--- src/rtl/l2_evict_buffer.sv ---
// Eviction write buffer between the L2 cache and the L2 memory arbiter.
// Dirty lines queue in a circular FIFO and drain one at a time to the arbiter.
// A repeat eviction coalesces into an unlocked matching entry. Lookups are
// forwarded from the youngest matching entry, so a refill never reads stale pmem.
module l2_evict_buffer #(
    parameter int unsigned DEPTH = 4,
    parameter int unsigned PTR_W = $clog2(DEPTH)
) (
    input  logic         clk,
    input  logic         reset,
    input  logic         l2_evict_write,
    input  logic [31:0]  l2_evict_addr,
    input  logic [255:0] l2_evict_wdata,
    output logic         evict_resp,
    input  logic [31:0]  lookup_addr,
    output logic         lookup_hit,
    output logic [255:0] lookup_rdata,
    output logic         ewb_write,
    output logic [31:0]  ewb_addr,
    output logic [255:0] ewb_wdata,
    input  logic         arb_ewb_resp,
    output logic         ewb_empty,
    output logic         ewb_full
);

    localparam int unsigned CNT_W = PTR_W + 1;
    localparam logic [CNT_W-1:0] FULL_CNT = CNT_W'(DEPTH);

    localparam logic [1:0] ST_IDLE   = 2'd0;
    localparam logic [1:0] ST_DRAIN  = 2'd1;
    localparam logic [1:0] ST_RETIRE = 2'd2;

    logic [DEPTH-1:0]   valid_q, valid_d;
    logic [26:0]        tag_q   [DEPTH];
    logic [26:0]        tag_d   [DEPTH];
    logic [255:0]       data_q  [DEPTH];
    logic [255:0]       data_d  [DEPTH];
    logic [PTR_W-1:0]   head_q, head_d;
    logic [PTR_W-1:0]   tail_q, tail_d;
    logic [CNT_W-1:0]   count_q, count_d;
    logic [1:0]         state_q, state_d;
    logic               evict_resp_q, evict_resp_d;

    logic [26:0]        evict_tag;
    logic [26:0]        lookup_tag;
    logic               head_locked;
    logic               coal_hit;
    logic [PTR_W-1:0]   coal_idx;
    logic               fwd_hit;
    logic [PTR_W-1:0]   fwd_idx;
    logic               accept;
    logic               enqueue;
    logic               retire;
    logic               unused_addr_bits;

    assign evict_tag   = l2_evict_addr[31:5];
    assign lookup_tag  = lookup_addr[31:5];
    assign head_locked = (state_q == ST_DRAIN) || (state_q == ST_RETIRE);
    assign unused_addr_bits = ^{l2_evict_addr[4:0], lookup_addr[4:0]};

    // Walk entries oldest-to-youngest so the last match found is the youngest.
    always_comb begin
        logic [PTR_W-1:0] idx;
        idx      = '0;
        coal_hit = 1'b0;
        coal_idx = '0;
        fwd_hit  = 1'b0;
        fwd_idx  = '0;
        for (int k = 0; k < DEPTH; k++) begin
            idx = head_q + PTR_W'(k);
            if (valid_q[idx] && (tag_q[idx] == evict_tag) &&
                !(head_locked && (idx == head_q))) begin
                coal_hit = 1'b1;
                coal_idx = idx;
            end
            if (valid_q[idx] && (tag_q[idx] == lookup_tag)) begin
                fwd_hit = 1'b1;
                fwd_idx = idx;
            end
        end
    end

    // A request in its evict_resp cycle is never re-accepted, so a held request enqueues once.
    assign accept  = l2_evict_write && !evict_resp_q && (coal_hit || (count_q < FULL_CNT));
    assign enqueue = accept && !coal_hit;
    assign retire  = (state_q == ST_RETIRE);

    // Next-state for storage, pointers, count and drain FSM.
    always_comb begin
        valid_d      = valid_q;
        tag_d        = tag_q;
        data_d       = data_q;
        head_d       = head_q;
        tail_d       = tail_q;
        count_d      = count_q;
        state_d      = state_q;
        evict_resp_d = accept;

        if (accept) begin
            if (coal_hit) begin
                data_d[coal_idx] = l2_evict_wdata;
            end else begin
                valid_d[tail_q] = 1'b1;
                tag_d[tail_q]   = evict_tag;
                data_d[tail_q]  = l2_evict_wdata;
                tail_d          = tail_q + 1'b1;
            end
        end

        if (retire) begin
            valid_d[head_q] = 1'b0;
            head_d          = head_q + 1'b1;
        end

        unique case ({enqueue, retire})
            2'b10:   count_d = count_q + 1'b1;
            2'b01:   count_d = count_q - 1'b1;
            default: count_d = count_q;
        endcase

        unique case (state_q)
            ST_IDLE:   if (count_q != '0) state_d = ST_DRAIN;
            ST_DRAIN:  if (arb_ewb_resp) state_d = ST_RETIRE;
            ST_RETIRE: state_d = ST_IDLE;
            default:   state_d = ST_IDLE;
        endcase
    end

    // Control state with asynchronous reset.
    always_ff @(posedge clk or posedge reset) begin
        if (reset) begin
            valid_q      <= '0;
            head_q       <= '0;
            tail_q       <= '0;
            count_q      <= '0;
            state_q      <= ST_IDLE;
            evict_resp_q <= 1'b0;
        end else begin
            valid_q      <= valid_d;
            head_q       <= head_d;
            tail_q       <= tail_d;
            count_q      <= count_d;
            state_q      <= state_d;
            evict_resp_q <= evict_resp_d;
        end
    end

    // Tag and line storage; contents are qualified by valid_q, so no reset.
    always_ff @(posedge clk) begin
        tag_q  <= tag_d;
        data_q <= data_d;
    end

    assign evict_resp   = evict_resp_q;
    assign ewb_write    = (state_q == ST_DRAIN);
    assign ewb_addr     = {tag_q[head_q], 5'b0};
    assign ewb_wdata    = data_q[head_q];
    assign lookup_hit   = fwd_hit;
    assign lookup_rdata = fwd_hit ? data_q[fwd_idx] : '0;
    assign ewb_empty    = (count_q == '0);
    assign ewb_full     = (count_q == FULL_CNT);

endmodule

--- config.mk ---
export PLATFORM = ihp-sg13g2
export DESIGN_NAME = l2_evict_buffer
export DESIGN_NICKNAME = d
export VERILOG_FILES = /design/src/rtl/l2_evict_buffer.sv
export SDC_FILE = /design/constraint.sdc
export NUM_CORES = 2
export LEC_CHECK = 0
export ABC_CLOCK_PERIOD_IN_PS = 5800
export BUFFER_PORTS_ARGS = -buffer_cell sg13g2_buf_2
export CAP_MARGIN = 30
export CORE_MARGIN = 20
export CORE_UTILIZATION = 40
export CTS_BUF_LIST = sg13g2_buf_16
export CTS_CLUSTER_SIZE = 8
export DETAILED_ROUTE_END_ITERATION = 6
export GPL_TIMING_DRIVEN = 1
export SETUP_SLACK_MARGIN = 0.05
export SYNTH_ARGS = -nofsm -noshare
export SYNTH_HDL_FRONTEND = slang
export SYNTH_SLANG_ARGS = --single-unit
--- constraint.sdc ---
create_clock -name clk -period 5.8 [get_ports clk]
set_clock_uncertainty 0.05 [all_clocks]
set_input_delay 0.58 -clock clk [delete_from_list [all_inputs] [get_ports clk]]
set_output_delay 0.58 -clock clk [all_outputs]
set_load 0.1 [all_outputs]
======== Yosys cells after proc, flatten, opt, wreduce, memory -nomap -nowiden ========
Cells that the tools add are included.
W data, S select, Z words.
operators by class
  add/sub/neg operators ................... 6
  order comparisons ....................... 17
  equal/unequal tests ..................... 18
  mux-type cells .......................... 64
  bitwise gates (word level) .............. 11
  reduce and logical (&&, ||, !) cells .... 36
operators with widths
  operator               number
  $bwmux W1024           2
  $mux W256              7
  $bmux W256 S2          2
  $demux W256 S2         2
  $mux W1024             1
  $mux W27               9
  $bmux W27 S2           4
  $eq A27 B27 Y1         8
  $bwmux W108            1
  $demux W27 S2          1
  $logic_and A1 B1 Y1    22
  $ge A3 B3 Y1 const B   7
  $not A2 Y3             7
  $mux W2                10
  $lt A2 B3 Y1 const B   5
  $mux W1                14
  $mux W4                3
  $bmux W1 S2            4
  $eq A2 B2 Y1           3
  $logic_not A1 Y1       6
  $lt A3 B1 Y1 const B   2
  $pmux W3 S2            1
  $add A2 B1 Y2 const B  2
  $add A2 B2 Y2 const B  2
  other kinds (21)       27
word-level totals
  flip-flop bits (word level) ............. 1,146
  input bits .............................. 324
  output and inout port bits .............. 549
  logic and storage cells ................. 166

======== Depth between registers and ports, before layout ========
  depth in word-level cells ............... 18
  gate-level depth with buffers ........... 21
  mapped depth without buffers ............ 11

======== Least setup slack after synthesis ========
OpenSTA, ideal clock, no wires.
  path kind ............................... register to output
  start ................................... register head_q[0]
  end ..................................... output lookup_rdata[157]
  arrival ................................. 3,136 ps
  data required time ...................... 5,170 ps
  path slack .............................. 2,034 ps
  stages on the path, launching flop included .. 19
  cells stage by stage .................... dfrbpq_1 -> buf_16 -> buf_16 -> buf_16 -> buf_16 -> mux4_1 -> xnor2_1 -> and4_1 -> nand4_1 -> nor4_1 -> nand4_1 -> nand4_1 -> buf_4 -> buf_8 -> buf_16 -> buf_8 -> mux2_1 -> inv_1 -> o21ai_1
between the ends
  word-level cells in the longest chain between the ends .. 15
ends and longest elaborated chain
  element                                        line  text
  from (decl)                                    38    logic [PTR_W-1:0] head_q, head_d;
  from (signal assigned)                         133   head_q <= '0;
  from (signal assigned)                         140   head_q <= head_d;
  $not A2 Y3 (*)                                 n/a
  $bmux W27 S2 (*)                               n/a
  $mux W27 (*) (2 in series)                     n/a
  via ewb_addr[7]                                19    output logic [31:0] ewb_addr,
  $eq A27 B27 Y1 (*)                             76    if (valid_q[idx] && (tag_q[idx] == lookup_tag)) begin
  $logic_and A1 B1 Y1 (*)                        76
  $mux W2 (4 in series)                          76
  $not A2 Y3 (not written as such)               159   assign lookup_rdata = fwd_hit ? data_q[fwd_idx] : '0;
  $bmux W256 S2                                  159
  $mux W256 (not written as such) (2 in series)  159
  $mux W256 (*)                                  159
  to (decl)                                      17    output logic [255:0] lookup_rdata,
The timed path passes the listed nets; every way through them passes the cells marked *. The select of a mux whose other input is x is not followed.

======== Worst setup path after layout ========
  start ................................... register head_q[0]
  end ..................................... output lookup_rdata[187]
between the ends
  word-level cells in the longest chain between the ends .. 15
ends and longest elaborated chain
  element                                                                  line
  $add A2 B1 Y2 / $not A2 Y3 (equally long branches)                       70, 76
  $not A2 Y3 (not written as such) / $bmux W27 S2 (equally long branches)  76
  $bmux W27 S2 / $mux W27 (equally long branches)                          76
  $mux W27 (not written as such)                                           76
  $mux W27 (not written as such) / $eq A27 B27 Y1 (equally long branches)  76
  $eq A27 B27 Y1 / $logic_and A1 B1 Y1 (equally long branches)             76
  $logic_and A1 B1 Y1 / $mux W2 (equally long branches)                    76
  $mux W2 (3 in series)                                                    76
  $not A2 Y3 (not written as such)                                         159
  $bmux W256 S2                                                            159
  $mux W256 (not written as such) (2 in series)                            159
  $mux W256 (*)                                                            159
Every way passes the cells marked *; elsewhere a longest branch is shown, timed or not. The select of a mux whose other input is x is not followed.

==> impl_metrics.env <==
export IMPL_die_y_um=595.0
export IMPL_grt_pass1_vias=49802
export IMPL_drt_pass1_iterations=5
export IMPL_initial_core_util=0.4026
export IMPL_insertion_delay_ns=0.44
export IMPL_track_usage=0.1073
export IMPL_clockBufferDepth=4
export IMPL_htree_num_levels=5
export IMPL_diodes=0
export IMPL_violations="max-fanout violations"
export IMPL_crit_fanout=8
export IMPL_core_area_um2=306000
export IMPL_relSlewSlack=0.5684
export IMPL_cts_tree="built"
export IMPL_fin_crit_sh=0.9053
export IMPL_power_density_nw_per_um2=338.8
export IMPL_wirelength_um=304200
export IMPL_dp_cells=7194
export IMPL_gp_congestion=0.6191
export IMPL_die_w_um=595.0
export IMPL_die_area_um2=354000
export IMPL_drc_errors=0
export IMPL_setup_tns_ns=0
export IMPL_vias_per_cell=6.232
export IMPL_antenna_found_initial=4
export IMPL_critical_path_class="reg -> out"
export IMPL_place_detailed_hpwl_um=245100
export IMPL_synthCells=5179
export IMPL_multi_input_area_um2=57470
export IMPL_ioPinCount=873
export IMPL_crit_arrival_ns=4.62
export IMPL_drtIter0Drc=2846
export IMPL_dr_total_vias=46232
export IMPL_start_kind="flip-flop"
export IMPL_grt_max_degree=17
export IMPL_wl_metal3_um=139100
export IMPL_setup_violations=0
export IMPL_grt_pass1_wl_um=431100
export IMPL_rows=146
export IMPL_drive_gt1_frac=0.1568
export IMPL_fill_cells=16374
export IMPL_drv_cap=0
export IMPL_tightest_slew_ns=1.082
export IMPL_grt_overflow_total=0
export IMPL_nWellTaps=0
export IMPL_ys_warn_count=1
export IMPL_netlist_area_um2=123200
export IMPL_cts_made_buffers=193
export IMPL_numClockSinks=1146
export IMPL_root_buffer="buf_16"
export IMPL_fmax_ghz=0.1905
export IMPL_drv_slew=0
export IMPL_p_leak_nw=10920
export IMPL_rsz0062_at_grt="false"
export IMPL_ir_drop_mv=6.695
export IMPL_worstPathRequired_ns=5.17
export IMPL_yosysSeqAreaShare=0.4557
export IMPL_outcome="complete, but fails checks"
export IMPL_seq_area_um2=56140
export IMPL_avgRoutedWirePerCell_um=41.00
export IMPL_io_buffers=857
export IMPL_ant_nets=0
export IMPL_wl_metal4_um=8679
export IMPL_path_clk_slew_ns=0.03
export IMPL_areaGrowthSynthToFinish_pct=24.53
export IMPL_wl_metal2_um=155900
export IMPL_worstSetupEndpointType="output pin"
export IMPL_hold_viol=0
export IMPL_post_route_min_period_ns=5.251
export IMPL_drv_fanout=1
export IMPL_ys_ff_latch=1146
export IMPL_nets=7728
export IMPL_final_cells=7419
export IMPL_ys_types=38
export IMPL_avgSynthCellArea_um2=23.79
export IMPL_hold_path_class="reg -> reg"
cells by family after synthesis:
family,after synthesis,share of synthesized area
multiplexers,2036,0.3475
AO/OA/AOI/OAI,470,0.04354
flip-flops,1146,0.4557
buffers and inverters,605,0.07771
other,2,0.0001178
XOR/XNOR,163,0.01921
AND/OR/NAND/NOR,757,0.05625
metal layers:
metal   track usage  vias up  share of wire
Metal5    0.0004654        -         0.0019
Metal2       0.2526    21851           0.51
Metal4     0.003410       54          0.029
Metal3       0.1793      997           0.46
Metal1            -    23330              -
path summary, 6_finish.rpt:
kind,startpoint,endpoint,slack (ns),cells past startpoint
max,head_q[0],lookup_rdata[187],0.55,20
min,tag_q[67],tag_q[67],0.25,2
max reg2reg,head_q[0],data_q[206],0.91,18
min reg2reg,tag_q[67],tag_q[67],0.25,2
max in group asynchronous,reset,tail_q[0],4.95,3
min in group asynchronous,reset,evict_resp,0.46,2
worst max-delay path, cell delays in order, from the launching register on:
cell and delay (ns):
dfrbpq_1 0.28, buf_1 0.18, buf_1 0.21, buf_1 0.23, buf_1 0.23, mux4_1 0.39, xnor2_1 0.23, nand4_1 0.17
nor4_1 0.36, nand4_1 0.20, nand4_1 0.09, buf_4 0.12, buf_4 0.09, buf_8 0.09, buf_1 0.19, buf_1 0.28
buf_1 0.28, mux2_1 0.21, nor2b_1 0.07, a21o_1 0.16, buf_16 0.11
cell usage after synthesis (all sizes together):
| cell type | n | share of area |
|---|---|---|
| tielo | 1 | 0.000059 |
| and4 | 15 | 0.0018 |
| nand2 | 136 | 0.0080 |
| inv | 68 | 0.0030 |
| and3 | 9 | 0.00093 |
| nor4 | 36 | 0.0036 |
| and2 | 42 | 0.0031 |
| a21o | 262 | 0.027 |
| xor2 | 5 | 0.00059 |
| or4 | 13 | 0.0015 |
| nand4 | 57 | 0.0050 |
| a22oi | 29 | 0.0026 |
| buf | 537 | 0.075 |
| a21oi | 47 | 0.0036 |
| nand3b | 4 | 0.00041 |
| o21ai | 118 | 0.0087 |
| mux2 | 1744 | 0.26 |
| mux4 | 292 | 0.090 |
| nor2 | 80 | 0.0047 |
| a221oi | 14 | 0.0016 |
| nand2b | 21 | 0.0015 |
| or2 | 32 | 0.0024 |
| dfrbpq | 1146 | 0.46 |
| or3 | 8 | 0.00082 |
| nor2b | 262 | 0.019 |
| nand3 | 29 | 0.0021 |
| xnor2 | 158 | 0.019 |
| tiehi | 1 | 0.000059 |
| nor3 | 13 | 0.00096 |
metrics by stage:
stage	hold WS (ns)	area [um^2]	setup slack [ns]	util	power, mW
2_1_floorplan	0.2222	131400	2.034	-	36.97
5_1_grt	0.01331	153400	0.1251	0.5014	53.78
6_report	0.2491	153400	0.5495	0.5014	51.98
3_3_place_gp	0.2337	143700	0.7753	0.4695	43.85
3_5_place_dp	0.2380	143700	0.7205	0.4695	44.12
4_1_cts	0.0001040	153400	0.2601	0.5013	52.10
sequential cells by signal (all words and copies together), names as in the netlist:
name,cells
data_q,1024
state_q,2
valid_q,4
head_q,2
tail_q,2
count_q,3
evict_resp,1
tag_q,108
area by class of cell:
cell class,instances,area share
Inverter,68,0.002436
Tie cell,1137,0.05379
Sequential cell,1146,0.3659
Timing Repair Buffer,1432,0.1412
Multi-Input combinational cell,3426,0.3746
Clock buffer,210,0.06209
placed cells by master, fill, tap and decap left out, types with 5 or more instances in the layout:
cell type	Yosys	routed
mux2_1	1724	1724
dfrbpq_1	1146	1146
tiehi	1	1132
buf_2	73	643
buf_1	182	499
buf_16	53	466
mux4_1	292	292
a21o_1	262	262
nor2b_1	262	262
xnor2_1	158	158
nand2_1	136	136
o21ai_1	118	118
nor2_1	80	80
inv_1	66	66
nand4_1	57	57
a21oi_1	43	43
and2_1	41	41
or2_1	32	32
nor4_1	31	31
nand3_1	29	29
a22oi_1	29	29
nand2b_1	21	21
mux2_2	20	20
and4_1	15	15
a221oi_1	14	14
buf_4	65	14
or4_1	13	13
nor3_1	13	13
dlygate4sd3_1	0	12
and3_1	9	9
or3_1	8	8
buf_8	164	8
xor2_1	5	5
nor4_2	5	5
tielo	1	5
what timing repair did:
action | 4_1_cts | 5_1_grt
hold buffers | 12 | 0
gates resized for setup | 0 | 1
setup buffers | 0 | 3
setup endpoints to repair | 0 | 24
hold endpoints to repair | 22 | 0
report_power, final:
group / total [mW] / internal (mW) / switching [mW]
sequential: 18.1 / 16.1 / 1.99
combinational: 26.1 / 10.5 / 15.5
clock: 7.86 / 5.26 / 2.58
Power figures use the tool's default switching activity.
